File: src/rtl/bus_fabric.sv
`default_nettype none
// ============================================================================
// Module   : bus_fabric
// Brief    : Single-CPU address decoder with per-region wait states, open-bus
//            read-back and interrupt merge. Optional sticky decode-error
//            capture is enabled by defining BUS_FABRIC_DECERR_EN.
// Revision : 1.0 - initial release
// ============================================================================
module bus_fabric #(
   parameter int                      N_SLAVES = 5,
   // Lists are written highest index first so that region 0 lands in the LSBs:
   // region 0 = 8000/8000, region 1 = 0000/C000, regions 2..4 = 6000/7000/5000.
   parameter logic [16*N_SLAVES-1:0]  SLV_BASE = {16'h5000, 16'h7000, 16'h6000, 16'h0000, 16'h8000},
   parameter logic [16*N_SLAVES-1:0]  SLV_MASK = {16'hFFF0, 16'hFFF0, 16'hFFF0, 16'hC000, 16'h8000},
   parameter logic [4*N_SLAVES-1:0]   SLV_WAIT = '0,
   parameter logic [7:0]              OPEN_BUS = 8'hFF
) (
   input  logic                     clk,
   input  logic                     reset,
   input  logic [15:0]              cpu_addr,
   input  logic                     cpu_we,
   input  logic [7:0]               cpu_do,
   output logic [7:0]               cpu_di,
   output logic                     cpu_rdy,
   output logic [15:0]              slv_addr,
   output logic                     slv_we,
   output logic [7:0]               slv_wdata,
   output logic [N_SLAVES-1:0]      slv_cs,
   input  logic [8*N_SLAVES-1:0]    slv_rdata,
   input  logic [N_SLAVES-1:0]      slv_irq_n,
   output logic                     cpu_irq
`ifdef BUS_FABRIC_DECERR_EN
   ,
   output logic                     dec_err,
   output logic [15:0]              dec_err_addr
`endif
);

   typedef enum logic [0:0] {
      ST_IDLE   = 1'b0,
      ST_ACCESS = 1'b1
   } state_t;

   state_t               r_state;
   state_t               w_state_nxt;
   logic [15:0]          r_addr;
   logic                 r_we_q;
   logic [7:0]           r_wdata;
   logic [3:0]           r_wait_cnt;
   logic [3:0]           w_wait_nxt;
   logic [N_SLAVES-1:0]  w_cap_sel;
   logic [N_SLAVES-1:0]  w_addr_sel;
   logic [N_SLAVES-1:0]  w_cur_sel;
   logic                 w_rdy;
   logic                 w_any_sel;

   // Descending scan: the last hit written is the lowest index, so it wins.
   function automatic logic [N_SLAVES-1:0] decode(input logic [15:0] addr);
      decode = '0;
      for (int i = N_SLAVES - 1; i >= 0; i--) begin
         if ((addr & SLV_MASK[16*i +: 16]) == SLV_BASE[16*i +: 16]) begin
            decode    = '0;
            decode[i] = 1'b1;
         end
      end
   endfunction

   function automatic logic [3:0] wait_of(input logic [N_SLAVES-1:0] sel);
      wait_of = '0;
      for (int i = 0; i < N_SLAVES; i++) begin
         if (sel[i]) begin
            wait_of = wait_of | SLV_WAIT[4*i +: 4];
         end
      end
   endfunction

   function automatic logic [7:0] rdata_of(input logic [N_SLAVES-1:0] sel,
                                           input logic [8*N_SLAVES-1:0] rdata);
      rdata_of = '0;
      for (int i = 0; i < N_SLAVES; i++) begin
         if (sel[i]) begin
            rdata_of = rdata_of | rdata[8*i +: 8];
         end
      end
   endfunction

   assign w_cap_sel  = decode(cpu_addr);
   assign w_addr_sel = decode(r_addr);

   always_ff @(posedge clk) begin
      if (reset) begin
         r_state    <= ST_IDLE;
         r_addr     <= '0;
         r_we_q     <= 1'b0;
         r_wdata    <= '0;
         r_wait_cnt <= '0;
      end else begin
         r_state    <= w_state_nxt;
         r_wait_cnt <= w_wait_nxt;
         if (w_rdy) begin
            r_addr  <= cpu_addr;
            r_we_q  <= cpu_we;
            r_wdata <= cpu_do;
         end
      end
   end

   always_comb begin
      w_state_nxt = r_state;
      w_wait_nxt  = r_wait_cnt;
      w_rdy       = 1'b1;
      w_cur_sel   = '0;
      case (r_state)
         ST_IDLE: begin
            w_state_nxt = ST_ACCESS;
            w_wait_nxt  = wait_of(w_cap_sel);
         end
         ST_ACCESS: begin
            w_cur_sel = w_addr_sel;
            w_rdy     = (r_wait_cnt == 4'd0);
            if (w_rdy) begin
               w_wait_nxt = wait_of(w_cap_sel);
            end else begin
               w_wait_nxt = r_wait_cnt - 4'd1;
            end
         end
         default: begin
            w_state_nxt = ST_IDLE;
         end
      endcase
   end

   assign w_any_sel = |w_cur_sel;

   assign slv_addr  = r_addr;
   assign slv_wdata = r_wdata;
   assign slv_cs    = w_cur_sel;
   assign cpu_rdy   = w_rdy;
   assign slv_we    = r_we_q & w_rdy & w_any_sel;
   assign cpu_di    = w_any_sel ? rdata_of(w_cur_sel, slv_rdata) : OPEN_BUS;
   assign cpu_irq   = ~(&slv_irq_n);

`ifdef BUS_FABRIC_DECERR_EN
   logic        r_dec_err;
   logic [15:0] r_dec_err_addr;

   // Only the first unmapped completion is recorded until the next reset.
   always_ff @(posedge clk) begin
      if (reset) begin
         r_dec_err      <= 1'b0;
         r_dec_err_addr <= '0;
      end else if ((r_state == ST_ACCESS) && w_rdy && !w_any_sel && !r_dec_err) begin
         r_dec_err      <= 1'b1;
         r_dec_err_addr <= r_addr;
      end
   end

   assign dec_err      = r_dec_err;
   assign dec_err_addr = r_dec_err_addr;
`endif

endmodule
`default_nettype wire

File: config.mk
export PLATFORM = ihp-sg13g2
export DESIGN_NAME = bus_fabric
export DESIGN_NICKNAME = d
export VERILOG_FILES = /design/src/rtl/bus_fabric.sv
export SDC_FILE = /design/constraint.sdc
export NUM_CORES = 1
export LEC_CHECK = 0
export BUFFER_PORTS_ARGS = -buffer_cell sg13g2_buf_4
export CAP_MARGIN = 20
export CORE_MARGIN = 22
export CORE_UTILIZATION = 41
export CTS_CLUSTER_SIZE = 7
export DETAILED_ROUTE_END_ITERATION = 16
export PLACE_DENSITY = 0.83
export SYNTH_ARGS = -nofsm -noshare
export SYNTH_HDL_FRONTEND = slang
export SYNTH_SLANG_ARGS = --single-unit
File: constraint.sdc
create_clock -name clk -period 1.1 [get_ports clk]
set_clock_uncertainty 0.2 [all_clocks]
set_input_delay 0.11 -clock clk [delete_from_list [all_inputs] [get_ports clk]]
set_output_delay 0.11 -clock clk [all_outputs]
set_load 0.05 [all_outputs]
Word level (Yosys, flattened, before mapping)
Cells that the tools add are included.
{"block": "totals", "reg_bits": 30, "input_bits": 72, "output_inout_bits": 40, "elab_cells": 37}
{"block": "op_classes", "n_addsub": 1, "n_eq_ne": 3, "n_mux": 16, "bitwise_logic": 8, "reduce_logical": 4}
{"cell": "$mux 8", "count": 6}
{"cell": "$eq 12x11->1 const B", "count": 3}
{"cell": "$or 8x8->8", "count": 4}
{"cell": "$mux 5", "count": 6}
{"cell": "$logic_not 16->1", "count": 1}
{"cell": "$pmux 4 s2", "count": 1}
{"cell": "$reduce_and 5->1", "count": 1}
{"cell": "$reduce_or 5->1", "count": 1}
{"cell": "$logic_not 4->1", "count": 1}
{"cell": "$mux 4", "count": 1}
{"cell": "$sub 4x1->4 const B", "count": 1}
{"cell": "$and 1x1->1", "count": 2}
{"cell": "$mux 1", "count": 2}
{"cell": "$not 1->1", "count": 2}

Logic depth before layout (Yosys ltp)
Gate-level depths: netlist of the first run.
{"block": "depth", "word_depth": 17, "mapped_depth": 7, "ltp_nobuf": 5}

Worst setup path after synthesis of the first run
No wires, ideal clock.
{"block": "synth_timing", "path_kind": "register to output", "from": "register r_addr[14] (netlist: slv_addr[14])", "to": "output cpu_di[0]", "arrival_ps": 1339, "t_required_ps": 790, "setup_slack_ps": -549, "path_stages_with_launch": 6, "path_buffers": 1, "path_cell_list": "dfrbpq_1 nor2b_1 and4_1 a21o_2 buf_8 nand4_1"}
{"block": "synth_via", "elab_chain_len": 16, "word_cells_on_any_way": 21, "classes_between": "3 x eq/ne; 12 x mux; 4 x bitwise; 2 x reduce/logical"}
{"item": "start: declaration", "line": "46", "rtl": "logic [15:0] r_addr;"}
{"item": "start signal: assignment", "line": "101", "rtl": "r_addr <= cpu_addr;"}
{"item": "$eq 12x11->1", "line": "61", "rtl": "if ((addr & SLV_MASK[16*i +: 16]) == SLV_BASE[16*i +: 16]) begin"}
{"item": "$mux 5 (2 in a row)", "line": "61"}
{"item": "$mux 5 (*) (2 in a row)", "line": "61"}
{"item": "$mux 5 (*)", "line": "113", "rtl": "case (r_state)"}
{"item": "$mux 8", "line": "81", "rtl": "if (sel[i]) begin"}
{"item": "$or 8x8->8", "line": "82", "rtl": "rdata_of = rdata_of | rdata[8*i +: 8];"}
{"item": "$mux 8", "line": "81"}
{"item": "$or 8x8->8", "line": "82"}
{"item": "$mux 8", "line": "81"}
{"item": "$or 8x8->8", "line": "82"}
{"item": "$mux 8", "line": "81"}
{"item": "$or 8x8->8", "line": "82"}
{"item": "$mux 8", "line": "81"}
{"item": "$mux 8 (*)", "line": "140", "rtl": "assign cpu_di = w_any_sel ? rdata_of(w_cur_sel, slv_rdata) : OPEN_BUS;"}
{"item": "end: declaration", "line": "23", "rtl": "output logic [7:0] cpu_di,"}
Every way passes the cells marked *; elsewhere a longest branch is shown, timed or not.

Final worst setup path of the first run
{"block": "layout_timing", "from": "register r_state", "to": "output cpu_di[0]"}
{"block": "layout_via", "elab_chain_len": 11, "word_cells_on_any_way": 12, "classes_between": "7 x mux; 4 x bitwise; 1 x reduce/logical"}
{"item": "start: declaration", "line": "44", "rtl": "state_t r_state;"}
{"item": "start signal: assignment", "line": "98", "rtl": "r_state <= w_state_nxt;"}
{"item": "$mux 5 (*)", "line": "113"}
{"item": "$mux 8", "line": "81"}
{"item": "$or 8x8->8", "line": "82"}
{"item": "$mux 8", "line": "81"}
{"item": "$or 8x8->8", "line": "82"}
{"item": "$mux 8", "line": "81"}
{"item": "$or 8x8->8", "line": "82"}
{"item": "$mux 8", "line": "81"}
{"item": "$or 8x8->8", "line": "82"}
{"item": "$mux 8", "line": "81"}
{"item": "$mux 8 (*)", "line": "140"}
Marked as above.

==> out/metrics.yaml, run 1 <==
core-area_sq_um: 7260
nFillCells: 118
timing.fmax_mhz: 610
top_layer_used: "Metal4"
hold_path_class: "primary input to flip-flop"
routabilityCongestion: 0.622
tritoncts: "built"
n_tap_cell: 0
leakage_nw: 133
grt_overflow: 0
worstSetupEndpoint: "cpu_di[0]"
stdcell_area_sq_um: 6880
route.detailed.drc: 0
drive_gt1_share_pct: 55.8
final_cell_mix: "buf_4, nand2_2, buf_1, tiehi"
drtIter0Drc: 311
reg2reg_slack_ps: -240
dr_wl_metal3_microns: 6910
drv_cap: 0
seq_area_frac_synth_pct: 46.8
setup_viol: 43
grt_max_degree: 9
metal2_length_microns: 7990
wl_per_cell_microns: 39.0
ctsLongestPathBuffers: 2
pin_count: 112
setup.worst_path.start: "r_state$_DFF_P_"
slew_headroom_pct: 88.4
dp_hpwl_microns: 7990
dpl-instance-area_sq_um: 5210
dr_total_vias: 2732
hold_viol: 0
tns_ps: -11020
startpoint_type: "flip-flop"
fin_nets: 497
final_core_util_pct: 94.7
tightest_slew_ps: 290
multi_input_area_sq_um: 1730
worst_ep_required_time_ps: 790
vias_per_cell: 6.38
numPlacedInstances: 374
clock-sinks: 30
h-tree-depth: 3
r2r-end: "slv_addr[0]$_SDFFE_PP0P_"
chipWidth_microns: 132
synth_cell_types: 26
drv_fanout: 0
setup_slack_ps: -539
clock-root-buffer: "buf_4"
fin_hold_ws_ps: 49.7
synth_seq_cells: 30
cp.arrival_ps: 1330
grt_pass1_wl_microns: 18800
dr.pass1.iters: 4
rows: 22
clkTransAtPathRegs_ps: 50
synthFlopType: "dfrbpq_1"
rsz0062_at_grt: "yes"
slew_violations: 0
worstSetupPathType: "flip-flop to primary output"
r2r_cells: 10
critPathMaxFanout: 7
worstSetupEndpointType: "primary output"
clock_latency_ps: 220
syn_avg_cell_area_sq_um: 15.6
syn_inst: 202
fin_crit_sh_pct: 149
timing.rr.start: "r_wait_cnt[1]$_SDFF_PP0_"
grt_usage_pct: 10.0
cts_buffers: 9
fin_crit_ps: 1640
dr_wl_metal4_microns: 1810
final_common_cell: "buf_4"
die_area_sq_um: 17300
drt_wl_total_microns: 16700
grt_pass1_vias: 2355
instances_no_fill: 428
regArea_sq_um: 1490
powerDensity_nw_per_um2: 429
initial_utilization_pct: 43.3
die_h_microns: 132
antenna_cells: 0
detail-route-antenna-nets: 0
portBuffers: 111
outcome: "complete, but fails checks"
area_delta_synth_final_pct: 119
antenna_found_initial: 0
synth_area_sq_um: 3140
violations: "setup timing"
peakVddDrop_mv: 5.87
ys_warn_count: 1
per-stage QoR:
stage,power [mW],setup WS [ps]
after global placement,2.09,-158
after global routing,3.01,-597
final,2.95,-539
after CTS,2.78,-399
after floorplan,1.81,-433
after detailed placement,2.10,-178
area by class of cell:
type,count,share of cell area [%]
timing repair buffer,199,47.4
multi-input combinational,153,25.2
sequential,30,21.7
tie,30,3.17
clock buffer,12,2.22
inverter,2,0.185
clock inverter,2,0.158
synthesized netlist by cell type (2+ instances only):
library cell / number / area (sq um)
nand2b_1: 8 / 72.6
nor3_1: 6 / 54.4
a21oi_1: 25 / 227
a22oi_1: 8 / 86.8
mux2_1: 8 / 145
dfrbpq_1: 30 / 1470
nand4_1: 9 / 98.0
and2_1: 4 / 36.3
and3_1: 2 / 25.4
buf_8: 6 / 142
buf_1: 9 / 65.3
nor2_1: 2 / 14.5
nand3_1: 16 / 145
nor2b_1: 6 / 54.4
nand2_1: 52 / 377
what timing repair did:
action                     in CTS  in global routing
hold endpoints to repair       25                  0
setup endpoints to repair      43                 44
gates cloned                    0                  0
hold buffers                   25                  0
setup buffers                   7                 12
resized for setup              66                 71
pin swaps                      38                 20
worst min path at each step:
stage / startpoint / endpoint / slack, ps / cells after the start
floorplan: cpu_we / r_we_q$_SDFFE_PP0P_ / 20 / 2
global placement: r_wait_cnt[3]$_SDFF_PP0_ / r_wait_cnt[3]$_SDFF_PP0_ / 70 / 2
detailed placement: r_wait_cnt[3]$_SDFF_PP0_ / r_wait_cnt[3]$_SDFF_PP0_ / 70 / 2
CTS: reset / slv_addr[4]$_SDFFE_PP0P_ / 9 / 3
global route: reset / slv_wdata[6]$_SDFFE_PP0P_ / 40 / 3
finish: reset / slv_wdata[6]$_SDFFE_PP0P_ / 50 / 3
per-layer routing:
metal,global-route usage (%),up-vias
Metal4,0.886,0
Metal1,-,1143
Metal5,0,-
Metal3,14.3,244
Metal2,26.6,1345
flip-flops by register name (all words and copies together), names as in the netlist:
name,flops
slv_addr,16
slv_wdata,8
r_wait_cnt,4
r_state,1
r_we_q,1
worst max-delay path, stage by stage, from the launching register on:
cell,delay (ps)
dfrbpq_2,220
nor2b_1,130
and4_2,230
buf_2,90
buf_8,80
nand3_1,120
nand4_1,100
buf_4,150
cells by family (layout without fill, tap and decap cells):
family	after synthesis	count (layout)	synth area share, %
XOR/XNOR	1	1	0.462
other	1	30	0.231
multiplexers	8	8	4.62
AO/OA/AOI/OAI	35	35	10.7
AND/OR/NAND/NOR	109	109	29.7
flip-flops	30	30	46.8
buffers and inverters	18	215	7.45
where the power goes:
part / internal (mW) / switching (mW) / total [mW]
Sequential: 1.53 / 0.0310 / 1.56
Combinational: 0.360 / 0.349 / 0.709
Clock: 0.336 / 0.343 / 0.680
(Power assumes the default switching activity.)
==> inputs of run 2 (changes only) <==
Settings changed: RECOVER_POWER set to 50.
==> run 2 against run 1 <==
  * The flow still finishes with violations (setup timing)
  * Sequential share of layout area up 0.30 points
  * Worst hold slack better by 29 ps
  * Count of clock-buffer cells in the layout unchanged
  * Clock power about the same
  * Utilization down 1.3 points
  * Non-clock buffer count unchanged
  * Via count down 0.11%
  * Power down 0.62%
  * Flip-flop and latch count unchanged
  * Global-route usage unchanged
  * Combinational power down 2%
  * Sequential power about the same
  * Largest power group unchanged
==> out/metrics.yaml, run 2 (same netlist as run 1, synthesis figures left out) <==
outcome: "complete, but fails checks"
violations: "setup timing"
setup_viol: 43  # unchanged
hold_viol: 0  # unchanged
critPathMaxFanout: 7  # unchanged
path_cells: "nor2b_1 > and4_2 > buf_2 > buf_8 > nand3_1 > nand4_1 > buf_4"
worst_ep_required_time_ps: 790  # about the same
fin_crit_sh_pct: 149  # +0.30 points
reg2reg_slack_ps: -240  # about the same
cts_buffers: 9  # unchanged
rsz0062_at_grt: "yes"
crit_slowest_cell: "and4_2"
slew_violations: 0  # unchanged
clock-root-buffer: "buf_4"
slew_headroom_pct: 88.1  # -0.35 points
routabilityCongestion: 0.622  # unchanged
grt_pass1_wl_microns: 18800  # unchanged
tritoncts: "built"
setup_slack_ps: -543  # -3.30 ps
final_core_util_pct: 93.4  # -1.3 points
startpoint_type: "flip-flop"
critPathMaxStageDelay_ps: 230  # about the same
clock-sinks: 30  # unchanged
peakVddDrop_mv: 5.87  # about the same
drv_cap: 0  # unchanged
powerDensity_nw_per_um2: 432  # +0.76%
h-tree-depth: 3  # unchanged
core-area_sq_um: 7260  # unchanged
initial_utilization_pct: 43.3  # unchanged
worstSetupEndpointType: "primary output"
die_area_sq_um: 17300  # unchanged
clock_latency_ps: 220  # about the same
hold_path_class: "primary input to flip-flop"
power_frac_comb_pct: 23.7  # -0.4 points
dr_total_vias: 2729  # -0.11%
ctsLongestPathBuffers: 2  # unchanged
final_common_cell: "buf_4"
chipWidth_microns: 132  # unchanged
n_tap_cell: 0  # unchanged
dp_hpwl_microns: 7990  # unchanged
p_switching_uw: 720  # -0.45%
instances_no_fill: 428  # unchanged
portBuffers: 111  # unchanged
power_frac_seq_pct: 53.1  # +0.2 points
cp.arrival_ps: 1330  # about the same
fin_hold_ws_ps: 78.7  # +29.0 ps
rows: 22  # unchanged
area_delta_synth_final_pct: 116
numPlacedInstances: 374  # unchanged
fin_total_pwr_mw: 2.93  # -0.62%
timing.fmax_mhz: 609  # -0.20%
antenna_cells: 0  # unchanged
detail-route-antenna-nets: 0  # unchanged
pin_count: 112  # unchanged
tns_ps: -10970  # +58.9 ps
swShare_pct: 24.6  # +0.042 points
p_int_mw: 2.21  # -0.68%
power_frac_clock_pct: 23.2  # about the same
fin_nets: 497  # unchanged
fin_crit_ps: 1640  # +3.30 ps
route.detailed.drc: 0  # unchanged
final_cell_mix: "buf_4, buf_1, nand2_2, tiehi"
drive_gt1_share_pct: 52.8  # -3.0 points
die_h_microns: 132  # unchanged
antenna_found_initial: 0  # unchanged
grt_usage_pct: 10.0  # unchanged
tightest_slew_ps: 298  # +8.75 ps
grt_overflow: 0  # unchanged
largest_reg_flops: 16  # unchanged
grt_pass1_vias: 2355  # unchanged
clkTransAtPathRegs_ps: 50  # about the same
vias_per_cell: 6.38  # -0.11%
worstSetupPathType: "flip-flop to primary output"
drtIter0Drc: 271  # -13%
drv_fanout: 0  # unchanged
drt_wl_total_microns: 16700  # -0.28%
dr.pass1.iters: 4  # unchanged
leakage_nw: 135  # +1.5%
wl_per_cell_microns: 38.9  # -0.28%
grt_max_degree: 9  # unchanged
==> run 2: changes by cell type in the layout (fill, tap and decap cells not counted) <==
cell / previous run / this run
buf_1: 30 / 43
buf_4: 114 / 101
==> run 2: final cells by class <==
type                            count  area [sq um]
Tie cell                           30           218
Multi-Input combinational cell    153          1730
Timing Repair Buffer              199          3160
Fill cell                         131           483
Clock buffer                       12           152
Inverter                            2          12.7
Clock inverter                      2          10.9
Sequential cell                    30          1490
==> run 2: repair_timing <==
item                                   4_1_cts  5_1_grt
setup endpoints to repair                   43       44
pin swaps                                   38       20
endpoints found under the hold margin       25        0
resized for setup                           66       71
hold buffers                                25        0
setup buffers                                7       12
==> run 2: worst paths after layout <==
| path | start | to | cells past startpoint |
|---|---|---|---|
| max | r_state$_DFF_P_ | cpu_di[0] | 7 |
| min | reset | slv_wdata[6]$_SDFFE_PP0P_ | 3 |
| max reg2reg | r_wait_cnt[1]$_SDFF_PP0_ | slv_addr[1]$_SDFFE_PP0P_ | 10 |
| min reg2reg | slv_addr[2]$_SDFFE_PP0P_ | slv_addr[2]$_SDFFE_PP0P_ | 2 |
==> run 2: through the flow <==
stage | worst slack, ps | area (sq um)
CTS | -399 | 6310
detailed placement | -178 | 5210
global route | -597 | 6780
floorplan | -433 | 3400
finish | -543 | 6780
global placement | -158 | 5210
==> run 2: power groups by stage <==
stage	logic, mW	registers (mW)	clock network (mW)
6_report	0.693	1.56	0.680
5_1_grt	0.719	1.56	0.719
4_1_cts	0.626	1.55	0.607
3_5_place_dp	0.539	1.56	0
3_3_place_gp	0.532	1.56	0
2_1_floorplan	0.173	1.64	0
==> run 2: critical path: cells and delay by family (launching register included) <==
| family | cells | cell delay, ps |
|---|---|---|
| AND/OR/NAND/NOR | 4 | 580 |
| flip-flops | 1 | 220 |
| buffers and inverters | 3 | 320 |
==> run 2: per-layer routing <==
metal / part of all wire [%] / routed length, microns / GRT usage (%)
Metal3: 42 / 6930 / 14.3
Metal5: 0.054 / 9 / 0
Metal2: 47 / 7750 / 26.6
Metal4: 12 / 1970 / 0.886
==> inputs of run 3 (changes only) <==
--- a/config.mk
+++ b/config.mk
@@ -13,2 +13,3 @@
 export DETAILED_ROUTE_END_ITERATION = 16
+export MAX_ROUTING_LAYER = Metal4
 export PLACE_DENSITY = 0.83
==> constraint.sdc (replaced) <==
create_clock -name clk -period 1.1 [get_ports clk]
set_clock_uncertainty 0.2 [all_clocks]
set_input_delay 0.055 -clock clk [delete_from_list [all_inputs] [get_ports clk]]
set_output_delay 0.055 -clock clk [all_outputs]
set_load 0.05 [all_outputs]
==> run 3 against run 2 <==
  * The flow still finishes with violations (setup timing)
  * Sequential power barely moved
  * Critical endpoint unchanged
  * Cell count decreased by 0.47%
  * Die area is the same
==> out/metrics.yaml, run 3 (same netlist as run 1, synthesis figures left out) <==
outcome: "complete, but fails checks"
violations: "setup timing"
dp_hpwl_microns: 7970  # -0.15%
core-area_sq_um: 7260  # unchanged
post-place-ws_ps: -151  # +27.7 ps
drv_cap: 0  # unchanged
timing.fmax_mhz: 643  # +5.6%
clkTransAtPathRegs_ps: 50  # about the same
n_tap_cell: 0  # unchanged
fin_crit_ps: 1560  # -86.9 ps
route.detailed.drc: 0  # unchanged
final_core_util_pct: 90.9  # -2.5 points
die_area_sq_um: 17300  # unchanged
grt_max_degree: 9  # unchanged
pin_count: 112  # unchanged
slew_headroom_pct: 89.2  # +1.1 points
drive_gt1_share_pct: 50.0  # -2.8 points
detail-route-antenna-nets: 0  # unchanged
portBuffers: 111  # unchanged
r2r_cells: 9  # -1
grt_pass1_wl_microns: 18500  # -1.2%
cp.arrival_ps: 1300  # -30 ps
clock-sinks: 30  # unchanged
grt_overflow: 0  # unchanged
power_frac_seq_pct: 52.6  # -0.5 points
worstSetupEndpointType: "primary output"
antenna_found_initial: 0  # unchanged
powerDensity_nw_per_um2: 448  # +3.7%
tns_ps: -9410  # +1560 ps
fin_nets: 493  # -0.80%
fin_hold_ws_ps: 105  # +26.4 ps
chipWidth_microns: 132  # unchanged
tightest_slew_ps: 270  # -28.6 ps
drt_wl_total_microns: 15200  # -9.0%
clock-root-buffer: "buf_4"
antenna_cells: 0  # unchanged
power_frac_clock_pct: 24.2  # +1.0 points
wl_per_cell_microns: 35.6  # -8.6%
area_delta_synth_final_pct: 110
p_switching_uw: 719  # -0.12%
initial_utilization_pct: 43.3  # unchanged
min_path_cells: 2  # -1
swShare_pct: 24.3  # -0.26 points
fin_crit_sh_pct: 141  # -7.9 points
drtIter0Drc: 315  # +16%
h-tree-depth: 3  # unchanged
grt_usage_pct: 13.8  # +3.7 points
startpoint_type: "flip-flop"
drv_fanout: 0  # unchanged
rows: 22  # unchanged
ctsLongestPathBuffers: 2  # unchanged
grt_pass1_vias: 2371  # +0.68%
rsz0062_at_grt: "yes"
p_int_mw: 2.24  # +1.3%
final_cell_mix: "buf_4, buf_1, tiehi"
hold_path_class: "flip-flop to flip-flop"
cts_buffers: 9  # unchanged
critPathMaxFanout: 7  # unchanged
hold_viol: 0  # unchanged
dr.pass1.iters: 4  # unchanged
routabilityCongestion: 0.775  # +25%
setup_slack_ps: -456  # +86.9 ps
final_common_cell: "buf_4"
fin_total_pwr_mw: 2.96  # +0.95%
setup_viol: 42  # -2.3%
slew_violations: 0  # unchanged
worstSetupPathType: "flip-flop to primary output"
dr_total_vias: 2566  # -6.0%
peakVddDrop_mv: 6.44  # +9.7%
clock_latency_ps: 220  # about the same
die_h_microns: 132  # unchanged
leakage_nw: 134  # -0.56%
worst_ep_required_time_ps: 840  # +50 ps
tritoncts: "built"
vias_per_cell: 6.02  # -5.5%
power_frac_comb_pct: 23.2  # -0.5 points
largest_reg_flops: 16  # unchanged
## run 3: cell count changes in the layout (fill, tap and decap cells not counted), moves of 2 or more
cell	change
buf_8	+5
nand2_1	+4
buf_2	-6
buf_1	+2
a21oi_1	+2
buf_4	+2
a21oi_2	-2
nand2_2	-4
buf_16	-6
## run 3: power groups by stage
stage / combinational [mW] / clock [mW] / sequential, mW
6_report: 0.687 / 0.715 / 1.56
5_1_grt: 0.719 / 0.744 / 1.56
4_1_cts: 0.637 / 0.640 / 1.55
3_5_place_dp: 0.536 / 0 / 1.56
3_3_place_gp: 0.530 / 0 / 1.56
2_1_floorplan: 0.172 / 0 / 1.64
## run 3: what timing repair did
action / CTS / global route
pin swaps: 8 / 15
setup endpoints to repair: 43 / 42
hold endpoints to repair: 30 / 0
setup buffers: 4 / 7
resized for setup: 78 / 43
hold buffers: 26 / 0
## run 3: cell type report
class,count,area [sq um]
Inverter,2,16.3
Clock inverter,2,10.9
Tie cell,30,218
Timing Repair Buffer,195,3000
Multi-Input combinational cell,153,1700
Clock buffer,14,167
Fill cell,182,662
Sequential cell,30,1490
## run 3: worst max-delay path, cell delays in order, from the launching register on
cell and delay [ps]:
dfrbpq_2 200, nor4_2 140, and4_1 220, buf_8 110, buf_2 90, nand3_1 110
nand4_1 80, buf_4 140
## run 3: metal layers
metal / wire, microns / vias to the layer above / global-route usage, %
Metal5: 0 / - / -
Metal4: 1810 / 0 / 1.26
Metal3: 5810 / 217 / 13.6
Metal2: 7540 / 1208 / 26.5
Metal1: - / 1141 / -
## run 3: worst paths after layout
path                                  start                   endpoint  slack, ps
hold reg to reg   slv_wdata[1]$_SDFFE_PP0P_  slv_wdata[1]$_SDFFE_PP0P_        110
setup / recovery   slv_addr[5]$_SDFFE_PP0P_                  cpu_di[0]       -460
hold / removal    slv_wdata[1]$_SDFFE_PP0P_  slv_wdata[1]$_SDFFE_PP0P_        110
setup reg to reg            r_state$_DFF_P_  slv_addr[14]$_SDFFE_PP0P_       -210
## run 3: stage by stage
step	instance area (sq um)	cells
finish	6600	426
global route	6600	426
CTS	6390	420
detailed placement	5230	374
global placement	5230	374
floorplan	3400	231
